<file path="config.mk">
export PLATFORM = ihp-sg13g2
export DESIGN_NAME = fill_engine
export DESIGN_NICKNAME = d
export VERILOG_FILES = /design/src/rtl/fill_engine.sv
export SDC_FILE = /design/constraint.sdc
export NUM_CORES = 1
export LEC_CHECK = 0
export ABC_AREA = 1
export BUFFER_PORTS_ARGS = -buffer_cell sg13g2_buf_2
export CORE_ASPECT_RATIO = 0.8
export CORE_MARGIN = 30
export CORE_UTILIZATION = 40
export DETAILED_ROUTE_END_ITERATION = 10
export PLACE_DENSITY_LB_ADDON = 0.2
export SYNTH_ARGS = -nofsm -noshare
export SYNTH_HDL_FRONTEND = slang
export SYNTH_SLANG_ARGS = --single-unit
</file>
<file path="constraint.sdc">
create_clock -name clk -period 2.35 [get_ports clk]
set_clock_uncertainty 0.15 [all_clocks]
set_input_delay 0.47 -clock clk [delete_from_list [all_inputs] [get_ports clk]]
set_output_delay 0.47 -clock clk [all_outputs]
set_load 0.02 [all_outputs]
</file>
<file path="src/rtl/fill_engine.sv">
// fill_engine: fills an inclusive rectangle with one colour by issuing
// row-major pixel writes to a GPU, pacing them with GAP_CYCLES idle cycles.
// Ports:
//   clk, rst                  clock, synchronous active-high reset
//   in_start, in_abort        fill request (IDLE only) / stop fill
//   in_x0/in_y0/in_x1/in_y1   rectangle corners, any order
//   in_color, in_overlay      pixel value and layer select
//   in_write_available        GPU ready for a write
//   out_write + out_px_data, out_column, out_row, out_image_overlay
//                             write strobe and its payload
//   out_busy, out_done        activity flag and completion pulse
module fill_engine #(
    parameter int unsigned GAP_CYCLES = 1
) (
    input  logic       clk,
    input  logic       rst,
    input  logic       in_start,
    input  logic [5:0] in_x0,
    input  logic [5:0] in_y0,
    input  logic [5:0] in_x1,
    input  logic [5:0] in_y1,
    input  logic [7:0] in_color,
    input  logic       in_overlay,
    input  logic       in_abort,
    input  logic       in_write_available,
    output logic       out_write,
    output logic [7:0] out_px_data,
    output logic [5:0] out_column,
    output logic [5:0] out_row,
    output logic       out_image_overlay,
    output logic       out_busy,
    output logic       out_done
);

    typedef enum logic [1:0] {
        S_IDLE,
        S_ISSUE,
        S_GAP,
        S_DONE
    } state_t;

    localparam logic [3:0] GAP_LAST = 4'(GAP_CYCLES - 1);

    state_t     state_q, state_d;
    logic [5:0] xmin_q, xmin_d;
    logic [5:0] xmax_q, xmax_d;
    logic [5:0] ymin_q, ymin_d;
    logic [5:0] ymax_q, ymax_d;
    logic [5:0] col_q, col_d;
    logic [5:0] row_q, row_d;
    logic [7:0] color_q, color_d;
    logic       ovl_q, ovl_d;
    logic       last_q, last_d;
    logic [3:0] gap_q, gap_d;

    always_comb begin
        state_d   = state_q;
        xmin_d    = xmin_q;
        xmax_d    = xmax_q;
        ymin_d    = ymin_q;
        ymax_d    = ymax_q;
        col_d     = col_q;
        row_d     = row_q;
        color_d   = color_q;
        ovl_d     = ovl_q;
        last_d    = last_q;
        gap_d     = gap_q;
        out_write = 1'b0;

        unique case (state_q)
            S_IDLE: begin
                if (in_start) begin
                    xmin_d  = (in_x0 < in_x1) ? in_x0 : in_x1;
                    xmax_d  = (in_x0 < in_x1) ? in_x1 : in_x0;
                    ymin_d  = (in_y0 < in_y1) ? in_y0 : in_y1;
                    ymax_d  = (in_y0 < in_y1) ? in_y1 : in_y0;
                    col_d   = (in_x0 < in_x1) ? in_x0 : in_x1;
                    row_d   = (in_y0 < in_y1) ? in_y0 : in_y1;
                    color_d = in_color;
                    ovl_d   = in_overlay;
                    last_d  = 1'b0;
                    gap_d   = 4'd0;
                    state_d = S_ISSUE;
                end
            end
            S_ISSUE: begin
                if (in_write_available) begin
                    out_write = 1'b1;
                    gap_d     = 4'd0;
                    // The final pixel leaves col/row parked on it, so the
                    // counters never step past xmax/ymax (no 63 wrap).
                    if (col_q == xmax_q) begin
                        if (row_q == ymax_q) begin
                            last_d = 1'b1;
                        end else begin
                            col_d = xmin_q;
                            row_d = row_q + 6'd1;
                        end
                    end else begin
                        col_d = col_q + 6'd1;
                    end
                    state_d = in_abort ? S_DONE : S_GAP;
                end else if (in_abort) begin
                    state_d = S_DONE;
                end
            end
            S_GAP: begin
                if (in_abort) begin
                    state_d = S_DONE;
                end else if (gap_q == GAP_LAST) begin
                    state_d = last_q ? S_DONE : S_ISSUE;
                end else begin
                    gap_d = gap_q + 4'd1;
                end
            end
            S_DONE: begin
                state_d = S_IDLE;
            end
        endcase
    end

    always_ff @(posedge clk) begin
        if (rst) begin
            state_q <= S_IDLE;
            xmin_q  <= '0;
            xmax_q  <= '0;
            ymin_q  <= '0;
            ymax_q  <= '0;
            col_q   <= '0;
            row_q   <= '0;
            color_q <= '0;
            ovl_q   <= 1'b0;
            last_q  <= 1'b0;
            gap_q   <= '0;
        end else begin
            state_q <= state_d;
            xmin_q  <= xmin_d;
            xmax_q  <= xmax_d;
            ymin_q  <= ymin_d;
            ymax_q  <= ymax_d;
            col_q   <= col_d;
            row_q   <= row_d;
            color_q <= color_d;
            ovl_q   <= ovl_d;
            last_q  <= last_d;
            gap_q   <= gap_d;
        end
    end

    assign out_px_data       = color_q;
    assign out_column        = col_q;
    assign out_row           = row_q;
    assign out_image_overlay = ovl_q;
    assign out_busy          = (state_q != S_IDLE);
    assign out_done          = (state_q == S_DONE);

endmodule

</file>
Word level (Yosys, flattened, before mapping)
Index checks and enable logic that the tools add are counted.

Bits in registers: 46. Logic and storage cells: 75.

Add/sub/neg operators: 3. $lt $le $gt $ge: 2. Equal/unequal tests: 15. Mux-type cells: 34. Reduce and logical (&&, ||, !) cells: 11.

Operators with widths (count): 6-bit two-way mux (12); 6-bit case mux with 2 select lines (2); 4-bit two-way mux (4); 5-bit AND reduction (3); 2-bit != test (second input constant) (7); 6-bit by 1-bit adder with 6-bit output (second input constant) (2); 6-bit == test (2); 6-bit less-than comparator (2); 2-bit two-way mux (6); 4-bit case mux with 3 select lines (1); 3-bit != test (second input constant) (3); 2-bit case mux with 4 select lines (1); 1-bit two-way mux (7); 4-bit by 1-bit adder with 4-bit output (second input constant) (1); 2-bit == test (second input constant) (2); 4-bit logical NOT (1); 4-bit AND reduction (1); 2-bit nonzero test (2); 3-bit AND reduction (1); 3-bit nonzero test (1); 2-bit by 1-bit == test with 1-bit output (second input constant) (1); 2-bit logical NOT (1); 1-bit case mux with 2 select lines (1); 2-bit AND reduction (1).

Depth between registers and ports, before layout
Gate-level depths: netlist of the first run.

Depth after elaboration: 5. Gate-level depth with buffers: 13.

Least setup slack after synthesis of the first run
No wires, ideal clock.

Path kind: input -> register. Start point: input port in_write_available. End point: register col_q[5], in the netlist out_column[5]. Arrival: 1217 ps. Path slack: 863 ps. Stages: 8. Cells stage by stage: nand2_1 -> nor2_1 -> nor2_1 -> inv_1 -> o21ai_1 -> buf_8 -> nor3_1 -> nor2_2.

Word-level cells in the longest chain between the ends: 2.

RTL lines: from (decl) (line 25) `input logic in_write_available,`; 2-bit != test (no source line); 4-bit AND reduction (no source line); to (signal assigned) (line 141) `col_q <= col_d;`; to (decl) (line 49) `logic [5:0] col_q, col_d;`.

Every way passes these cells. A chain may end at the register's enable or synchronous reset.

Worst setup path in the final report of the first run
Start point: register row_q[0], in the netlist out_row[0]. End point: register col_q[2], in the netlist out_column[2].

Word-level cells in the longest chain between the ends: 3.

RTL lines: from (decl) (line 50) `logic [5:0] row_q, row_d;`; from (signal assigned) (line 142) `row_q <= row_d;`; 6-bit == test (line 93) `if (row_q == ymax_q) begin`; 3-bit != test (no source line); 4-bit AND reduction (no source line).

Every way passes these cells.

==> qor.yml, run 1 <==
critical_path:
  end_kind: "flop"
  r2r_start: "out_row[0]"
  r2r_end: "out_column[2]"
  cp_data_arrival_time_ps: 1660
  startpoint_type: "flop"
  cp_data_required_time_ps: 2310
  ff2ff_path_depth: 9
  critPathKind: "reg -> reg"
  ff2ff_setup_slack_ps: 650
  crit_path_start: "out_row[0]"
  path_max_fanout: 8
detailed_routing:
  wl_metal3_mm: 5.657
  route.detailed.drc: 0
  vias: 2829
  drtPass1Iterations: 4
  routed_wl_mm: 11.72
  drtIter0Drc: 133
  avgViaCountPerCell: 5.153
  ant_nets: 0
  route.metal4.wl_um: 70
  drt-metal2-wl_mm: 5.987
  post_drt_wl_per_cell_um: 21.34
clocking:
  cts_resized: 0
  clk_pin_slew_ps: 50
  postCtsSetupBuffers: 0
  clockBufferDepth: 2
  cts_hold_buf: 0
  cts_sinks: 46
  cts_buffers: 9
  ctsHtreeMaxLevel: 3
  cts_root_buf: "buf_4"
  clock_latency_ps: 230
  cts_tree: "done"
global_routing:
  grt_first_pass_wirelength_mm: 18.22
  grt_overflow: 0
  grt_use_total: 0.05167
  grt_max_degree: 9
  antenna_found_initial: 0
  grt_pass1_vias: 3031
floorplanning:
  fp.dieH_um: 164.1
  row_count: 27
  initial_core_util: 0.4096
  taps: 0
  die-area_sq_um: 31200
  die_w_um: 190.1
  pin_count: 62
  coreArea_sq_um: 13230
synth:
  seq_area_frac_synth: 0.4160
  avgSynthCellArea_sq_um: 12.69
  synth_area_leader_cell: "dfrbpq_1"
  netlist.area_leader.share: 0.4160
  synth_area_leaders: "dfrbpq_1 42%, nand2_1 13%, o21ai_1 6.9%, inv_1 6.8%, nand3_1 6.2%"
  ys_warn_count: 1
  synth_cells: 427
  synth.cell_area_sq_um: 5418
  yosys_register_bits: 46
  ys_types: 26
power:
  p_int_mw: 1.583
  p_seq_frac: 0.576
  power_leakage_nw: 439.3
  p_clk_frac: 0.144
  net-switching-power_mw: 0.6436
  p_per_area_nw_per_um2: 347.1
  power_frac_comb: 0.280
  peakVddDrop_mv: 9.763
  swShare: 0.2890
placement:
  place.gp.congestion: 0.5263
  portBuffers: 61
  post-dp-hpwl_mm: 9.678
  dpl.cell_count: 538
hold_path:
  whs_path_depth: 2
  hold_path_end: "last_q"
  worst_hold_startpoint: "last_q"
  hp-class: "reg -> reg"
timing:
  final_max_slew_viol_count: 0
  drv_fanout: 0
  setup-violations-final: 0
  worst_slew_pin_slew_ps: 326.6
  hold_viol: 0
  holdWs_ps: 136.8
  timing.final.crit_share: 0.7237
  grt_setup_unrepaired: "no"
  period_minus_slack_ps: 1701
  fmax_mhz: 588.0
  slew_headroom: 0.8697
  final.setup.tns_ps: 0
layout:
  instances_no_fill: 549
  drive_above_1_share: 0.1730
  n_fill_cell: 855
  final_core_util: 0.4850
  nets: 587
  multi_input_area_sq_um: 2622
  seqCellArea_sq_um: 2253
  antenna_cells: 0
  final_cell_mix: "95 x nand2_1, 70 x inv_1, 61 x buf_2"
  layout_commonest_cell: "nand2_1"
  syn_to_final_growth_pct: 18.42
job:
  maxCapViolCount: 0
run_status:
  outcome: "complete, no violations"
==> state kept, by name, indices dropped and copies added, names as in the netlist, 2 cells and up <==
| name | flops |
|---|---|
| gap_q | 4 |
| out_column | 6 |
| out_px_data | 8 |
| out_row | 6 |
| state_q | 2 |
| xmax_q | 6 |
| xmin_q | 6 |
| ymax_q | 6 |
==> final cells by class <==
class	count	area share
flip-flops and latches	46	0.3512
clock buffers	9	0.02036
multi-input cells	298	0.4087
repair buffers	77	0.1044
clock inverters	2	0.001697
tie cells	46	0.05204
inverters	71	0.06165
==> cell usage after synthesis (all sizes together) <==
cell      n
and3      1
nand3b    2
a21oi    25
nor3     10
xnor2    12
xor2      3
nand2b    3
o21ai    41
tiehi     1
dfrbpq   46
nor2     51
inv      71
a22oi     7
nand2   105
nand3    37
nand4     1
buf      11
==> metal layers <==
metal | track usage | part of all wire
Metal2 | 0.1174 | 0.51
Metal3 | 0.09202 | 0.48
Metal4 | 0 | 0.0060
Metal5 | 0 | 0
==> worst max-delay path by stage <==
stage,endpoint,slack (ps),cells after the start
finish,out_column[2],650,9
global route,out_column[1],480,10
CTS,out_column[2],640,9
detailed placement,out_column[0],620,14
global placement,out_column[0],620,14
floorplan,out_column[5],860,8
==> kinds of logic after synthesis <==
family                 share of synthesized area
XOR/XNOR                                 0.04019
AND/OR/NAND/NOR                           0.3131
AO/OA/AOI/OAI                             0.1306
buffers and inverters                    0.09880
flip-flops                                0.4160
other                                   0.001340
==> power by group through the flow <==
stage	Sequential, mW	Combinational (mW)	Clock [mW]
after floorplan	1.31	0.420	0
after global placement	1.30	0.619	0
after detailed placement	1.30	0.626	0
after CTS	1.28	0.629	0.339
after global routing	1.29	0.708	0.372
final	1.28	0.624	0.322
==> through the flow <==
stage / worst slack, ps / instance area, sq um / power [mW]
2_1_floorplan: 863.2 / 5744 / 1.735
6_report: 649.3 / 6416 / 2.227
3_5_place_dp: 615.3 / 6274 / 1.923
5_1_grt: 480.3 / 6416 / 2.370
4_1_cts: 638.2 / 6416 / 2.250
3_3_place_gp: 617.5 / 6274 / 1.916
==> worst max-delay path: stages, from the launching register on <==
cell      delay (ps)
dfrbpq_1         240
inv_2             60
a22oi_1           80
nand3_1          100
nor2_1           110
nand2_1          100
o21ai_1          300
buf_1            270
nor2_1           110
a21oi_2           70
No activity file was read; power rests on OpenSTA's default activity.
==> run 2, diff against run 1 <==
--- a/config.mk
+++ b/config.mk
@@ -5,7 +5,7 @@
 export SDC_FILE = /design/constraint.sdc
 export NUM_CORES = 1
 export LEC_CHECK = 0
-export ABC_AREA = 1
+export ABC_AREA = 0
 export BUFFER_PORTS_ARGS = -buffer_cell sg13g2_buf_2
 export CORE_ASPECT_RATIO = 0.8
 export CORE_MARGIN = 30
==> constraint.sdc (replaced) <==
create_clock -name clk -period 1.73 [get_ports clk]
set_clock_uncertainty 0.15 [all_clocks]
set_input_delay 0.346 -clock clk [delete_from_list [all_inputs] [get_ports clk]]
set_output_delay 0.346 -clock clk [all_outputs]
set_load 0.02 [all_outputs]
==> qor.yml, run 2 <==
run_status:
  outcome: "complete, no violations"  # unchanged
clocking:
  clockBufferDepth: 2  # unchanged
  clk_pin_slew_ps: 50  # about the same
  cts_hold_buf: 0  # unchanged
  ctsHtreeMaxLevel: 3  # unchanged
  clock_latency_ps: 240  # was 230 ps
  cts_buffers: 9  # unchanged
  cts_sinks: 46  # unchanged
  cts_tree: "done"  # unchanged
  cts_root_buf: "buf_4"  # unchanged
synth:
  synth.most_common_cell: "a21oi_1"  # was nand2_1
  yosys_register_bits: 46  # unchanged
  synth.cell_area_sq_um: 5421  # was 5418 sq um
  synth_top_flop_cell: "dfrbpq_1"  # unchanged
  ys_warn_count: 1  # unchanged
  seq_area_frac_synth: 0.4157  # was 0.4160
  avgSynthCellArea_sq_um: 14.50  # was 12.69 sq um
  synth_area_leaders: "dfrbpq_1 42%, a21oi_1 7.9%, mux2_1 6.7%, o21ai_1 5.9%, nand2_1 4.6%"  # was dfrbpq_1 42%, nand2_1 13%, o21ai_1 6.9%, inv_1 6.8%, nand3_1 6.2%
  synth_cells: 374  # was 427
  synth_area_leader_cell: "dfrbpq_1"  # unchanged
  ys_types: 33  # was 26
  netlist.area_leader.share: 0.4157  # was 0.4160
  synthTopCellsByCount: "47 x a21oi_1, 46 x dfrbpq_1, 35 x o21ai_1"  # was 95 x nand2_1, 68 x inv_1, 46 x dfrbpq_1, 46 x nor2_1, 41 x o21ai_1
global_routing:
  grt_overflow: 0  # unchanged
  grt_max_degree: 9  # unchanged
  antenna_found_initial: 0  # unchanged
  grt_pass1_vias: 2944  # was 3031
  grt_first_pass_wirelength_mm: 18.80  # was 18.22 mm
  grt_use_total: 0.05325  # was 0.05167
detailed_routing:
  drtIter0Drc: 100  # was 133
  drtPass1Iterations: 4  # unchanged
  ant_nets: 0  # unchanged
  post_drt_wl_per_cell_um: 23.49  # was 21.34 um
  route.detailed.drc: 0  # unchanged
  vias: 2813  # was 2829
  routed_wl_mm: 12.10  # was 11.72 mm
  avgViaCountPerCell: 5.462  # was 5.153
critical_path:
  crit_path_start: "out_column[1]"  # was out_row[0]
  path_max_fanout: 7  # was 8
  cp_data_required_time_ps: 1690  # was 2310 ps
  end_kind: "flop"  # unchanged
  ff2ff_setup_slack_ps: 120  # was 650 ps
  critPathKind: "reg -> reg"  # unchanged
  startpoint_type: "flop"  # unchanged
  r2r_start: "out_column[1]"  # was out_row[0]
  r2r_end: "out_column[1]"  # was out_column[2]
  cp_data_arrival_time_ps: 1570  # was 1660 ps
  ff2ff_path_depth: 8  # was 9
layout:
  largest_register_ffs: 8  # unchanged
  nets: 553  # was 587
  n_fill_cell: 835  # was 855
  finish.instance_area_sq_um: 6595  # was 6416 sq um
  instances_no_fill: 515  # was 549
  final_cell_mix: "66 x buf_2, 47 x a21oi_1, 46 x dfrbpq_1, 46 x tiehi, 38 x buf_1"  # was 95 x nand2_1, 70 x inv_1, 61 x buf_2
  drive_above_1_share: 0.1573  # was 0.1730
  syn_to_final_growth_pct: 21.65  # was 18.42%
  antenna_cells: 0  # unchanged
  layout_commonest_cell: "buf_2"  # was nand2_1
timing:
  setup-violations-final: 0  # unchanged
  setup_slack_ps: 120.8  # was 649.3 ps
  hold_viol: 0  # unchanged
  period_minus_slack_ps: 1609  # was 1701 ps
  worst_slew_pin_slew_ps: 294.6  # was 326.6 ps
  final_max_slew_viol_count: 0  # unchanged
  final.setup.tns_ps: 0  # unchanged
  drv_fanout: 0  # unchanged
  slew_headroom: 0.8825  # was 0.8697
  grt_setup_unrepaired: "no"  # unchanged
  timing.final.crit_share: 0.9301  # was 0.7237
  fmax_mhz: 621.4  # was 588.0 MHz
placement:
  post-dp-hpwl_mm: 9.765  # was 9.678 mm
  place.gp.congestion: 0.5161  # was 0.5263
  portBuffers: 61  # unchanged
  pre_cts_slack_ps: 13.99  # was 615.3 ps
  dpl.cell_count: 501  # was 538
  place_area_sq_um: 6432  # was 6274 sq um
floorplanning:
  pin_count: 62  # unchanged
  coreArea_sq_um: 13230  # unchanged
  initial_core_util: 0.4099  # was 0.4096
  die_w_um: 190.2  # was 190.1 um
  taps: 0  # unchanged
  row_count: 27  # unchanged
  die-area_sq_um: 31210  # was 31200 sq um
  fp.dieH_um: 164.1  # about the same
hold_path:
  hp-class: "in -> reg"  # was reg -> reg
  hold_path_end: "out_px_data[2]"  # was last_q
  whs_path_depth: 3  # was 2
  worst_hold_startpoint: "in_color[2]"  # was last_q
power:
  peakVddDrop_mv: 6.381  # was 9.763 mV
  p_per_area_nw_per_um2: 428.6  # was 347.1 nW/um^2
  power_leakage_nw: 431.5  # was 439.3 nW
job:
  maxCapViolCount: 0  # unchanged
-- run 2: changes by cell type after synthesis, sizes merged, moves of 15 or more --
cell / before / now
a21oi: 25 / 49
inv: 71 / 29
mux2: 0 / 20
nand2: 105 / 35
nand3: 37 / 13
nor2: 51 / 20
nor2b: 0 / 15
-- run 2: how the worst max path moves through the flow --
stage,to
5_1_grt,out_column[1]
6_report,out_column[1]
4_1_cts,out_write
3_5_place_dp,ymax_q[3]
2_1_floorplan,out_row[2]
3_3_place_gp,out_row[2]
-- run 2: cell type report --
type                            count  area [sq um]  area share
Clock buffer                        9         130.6     0.01981
Clock inverter                      2         10.89    0.001651
Inverter                           29         157.9     0.02393
Multi-Input combinational cell    279          2834      0.4297
Sequential cell                    46          2253      0.3417
Tie cell                           46         333.8     0.05062
Timing Repair Buffer              104         874.5      0.1326
-- run 2: power by group --
part           switching (mW)  internal (mW)
clock                   0.255          0.195
sequential             0.0550           1.60
combinational           0.410          0.307
-- run 2: critical path: stages, from the launching register on --
cell and delay [ps]:
dfrbpq_1 190, xor2_1 110, nor4_1 210, nand3_1 210, buf_1 200, mux2_1 170
nand3_1 80, mux2_1 130, o21ai_1 40
-- run 2: what timing repair did --
item | 4_1_cts | 5_1_grt
setup buffers | 0 | 3
setup endpoints to repair | 0 | 1
gates resized for setup | 0 | 0
hold endpoints to repair | 0 | 0
-- run 2: cell families after synthesis --
logic type | synth area share
flip-flops | 0.4157
multiplexers | 0.06694
AND/OR/NAND/NOR | 0.2423
AO/OA/AOI/OAI | 0.1680
other | 0.001339
buffers and inverters | 0.06024
XOR/XNOR | 0.04552
-- run 2: metrics by stage --
| step | utilization | hold slack (ps) | total power [mW] |
|---|---|---|---|
| after global routing | 0.4986 | 100.1 | 2.975 |
| after detailed placement | 0.4863 | 130.6 | 2.397 |
| after global placement | 0.4863 | 135.0 | 2.389 |
| after CTS | 0.4970 | 102.3 | 2.850 |
| after floorplan | - | 114.4 | 2.161 |
| final | 0.4986 | 116.8 | 2.827 |
-- run 2: metal layers --
metal   vias up  wire length [um]  global-route usage
Metal5        -                 0                   0
Metal2     1224              6471              0.1319
Metal4        0               112                   0
Metal1     1563                 -                   -
Metal3       26              5512             0.08651
==> run 3, diff against run 2 <==
--- a/config.mk
+++ b/config.mk
@@ -9,7 +9,7 @@
 export BUFFER_PORTS_ARGS = -buffer_cell sg13g2_buf_2
 export CORE_ASPECT_RATIO = 0.8
 export CORE_MARGIN = 30
-export CORE_UTILIZATION = 40
+export CORE_UTILIZATION = 57
 export DETAILED_ROUTE_END_ITERATION = 10
 export PLACE_DENSITY_LB_ADDON = 0.2
 export SYNTH_ARGS = -nofsm -noshare
==> qor.yml, run 3 (synthesized netlist as in run 2, its figures left out) <==
critical_path:
  path_max_fanout: 5  # was 7
  r2r_end: "out_column[3]"  # was out_column[1]
  ff2ff_setup_slack_ps: 150  # was 120 ps
  startpoint_type: "flop"  # unchanged
  critPathKind: "reg -> reg"  # unchanged
  r2r_start: "xmax_q[4]"  # was out_column[1]
  cp_data_required_time_ps: 1690  # about the same
  end_kind: "flop"  # unchanged
  cp_data_arrival_time_ps: 1540  # was 1570 ps
  ff2ff_path_depth: 9  # was 8
  crit_path_start: "xmax_q[4]"  # was out_column[1]
  endpoint: "out_column[3]"  # was out_column[1]
floorplanning:
  row_count: 23  # was 27
  taps: 0  # unchanged
  pin_count: 62  # unchanged
  fp.dieH_um: 147.2  # was 164.1 um
  coreArea_sq_um: 9431  # was 13230 sq um
  initial_core_util: 0.5748  # was 0.4099
  die_w_um: 169.0  # was 190.2 um
  die-area_sq_um: 24890  # was 31210 sq um
hold_path:
  hp-class: "in -> reg"  # unchanged
timing:
  holdWs_ps: 128.0  # was 116.8 ps
  period_minus_slack_ps: 1581  # was 1609 ps
  fmax_mhz: 632.7  # was 621.4 MHz
  grt_setup_unrepaired: "no"  # unchanged
  timing.final.crit_share: 0.9136  # was 0.9301
  drv_fanout: 0  # unchanged
  worst_slew_pin_slew_ps: 282.6  # was 294.6 ps
  setup-violations-final: 0  # unchanged
  hold_viol: 0  # unchanged
  slew_headroom: 0.8873  # was 0.8825
  final_max_slew_viol_count: 0  # unchanged
power:
  power_leakage_nw: 208.3  # was 431.5 nW
  peakVddDrop_mv: 7.427  # was 6.381 mV
  p_per_area_nw_per_um2: 426.5  # was 428.6 nW/um^2
detailed_routing:
  route.detailed.drc: 0  # unchanged
  drtIter0Drc: 149  # was 100
  routed_wl_mm: 12.09  # was 12.10 mm
  post_drt_wl_per_cell_um: 23.39  # was 23.49 um
  avgViaCountPerCell: 5.714  # was 5.462
  drtPass1Iterations: 4  # unchanged
  ant_nets: 0  # unchanged
  vias: 2954  # was 2813
layout:
  nets: 555  # was 553
  syn_to_final_growth_pct: 22.09  # was 21.65%
  n_fill_cell: 465  # was 835
  instances_no_fill: 517  # was 515
  seqCellArea_sq_um: 2253  # unchanged
  multi_input_area_sq_um: 2845  # was 2834 sq um
  layout_commonest_cell: "buf_2"  # unchanged
  drive_above_1_share: 0.1567  # was 0.1573
  antenna_cells: 0  # unchanged
  largest_register_ffs: 8  # unchanged
  final_cell_mix: "65 x buf_2, 47 x a21oi_1, 46 x dfrbpq_1, 46 x tiehi, 41 x buf_1"  # was 66 x buf_2, 47 x a21oi_1, 46 x dfrbpq_1, 46 x tiehi, 38 x buf_1
global_routing:
  grt_overflow: 0  # unchanged
  antenna_found_initial: 0  # unchanged
  grt_pass1_vias: 2838  # was 2944
  grt_max_degree: 9  # unchanged
  grt_first_pass_wirelength_mm: 18.31  # was 18.80 mm
  grt_use_total: 0.06472  # was 0.05325
clocking:
  clk_pin_slew_ps: 50  # about the same
  ctsHtreeMaxLevel: 3  # unchanged
  clockBufferDepth: 2  # unchanged
  cts_tree: "done"  # unchanged
  cts_root_buf: "buf_4"  # unchanged
  cts_buffers: 9  # unchanged
  cts_sinks: 46  # unchanged
  cts_hold_buf: 0  # unchanged
  clock_latency_ps: 230  # was 240 ps
job:
  maxCapViolCount: 0  # unchanged
placement:
  portBuffers: 61  # unchanged
  place.gp.congestion: 0.5154  # was 0.5161
  post-dp-hpwl_mm: 9.904  # was 9.765 mm
  dpl.cell_count: 502  # was 501
run_status:
  outcome: "complete, no violations"  # unchanged
[run 3: cell types whose count changed in the layout (fill, tap and decap cells not counted)]
cell    delta
buf_2      -1
nor4_1     -1
nor4_2     +1
buf_1      +3
[run 3: metal layers]
layer | GRT usage | wire length [um] | up-vias
Metal2 | 0.1687 | 6655 | 1305
Metal1 | - | - | 1570
Metal4 | 0 | 422 | 3
Metal3 | 0.09827 | 4990 | 76
Metal5 | 0 | 23 | -
[run 3: per-stage QoR]
step           instance area [sq um]    util  TNS, ps  setup slack, ps  total power [mW]
2_1_floorplan                   5748       -        0            190.2             2.161
3_3_place_gp                    6436  0.6824        0            76.14             2.371
3_5_place_dp                    6436  0.6824   -6.771           -5.428             2.393
4_1_cts                         6577  0.6974        0            14.57             2.820
5_1_grt                         6619  0.7018        0            26.95             2.952
6_report                        6619  0.7018        0            149.5             2.823
[run 3: report_power, final]
group          switching [mW]  internal [mW]
combinational           0.413          0.312
sequential             0.0627           1.60
clock                   0.236          0.195
[run 3: what timing repair did]
action                     in CTS  in global routing
setup endpoints to repair       0                  5
setup buffers                   0                  4
gates resized for setup         0                  2
[run 3: worst min path at each step]
stage                            from              to  cells after the start
after global routing      in_color[1]  out_px_data[1]                      3
after detailed placement       last_q          last_q                      2
after CTS                 in_color[4]  out_px_data[4]                      3
after floorplan                last_q          last_q                      2
final                     in_color[4]  out_px_data[4]                      3
after global placement         last_q          last_q                      2
[run 3: final cells by class]
cell class / instances / share of cell area
Clock buffer: 9 / 0.01974
Inverter: 29 / 0.02385
Timing Repair Buffer: 106 / 0.1340
Clock inverter: 2 / 0.001645
Multi-Input combinational cell: 279 / 0.4298
Sequential cell: 46 / 0.3405
Tie cell: 46 / 0.05044
[run 3: worst max-delay path, cell delays in order, from the launching register on]
cell and delay, ps:
dfrbpq_1 200, xor2_1 130, nor4_2 160, nand3_1 160
buf_1 110, nor3_1 130, nor2_2 120, buf_1 130
and2_1 90, a21oi_1 80
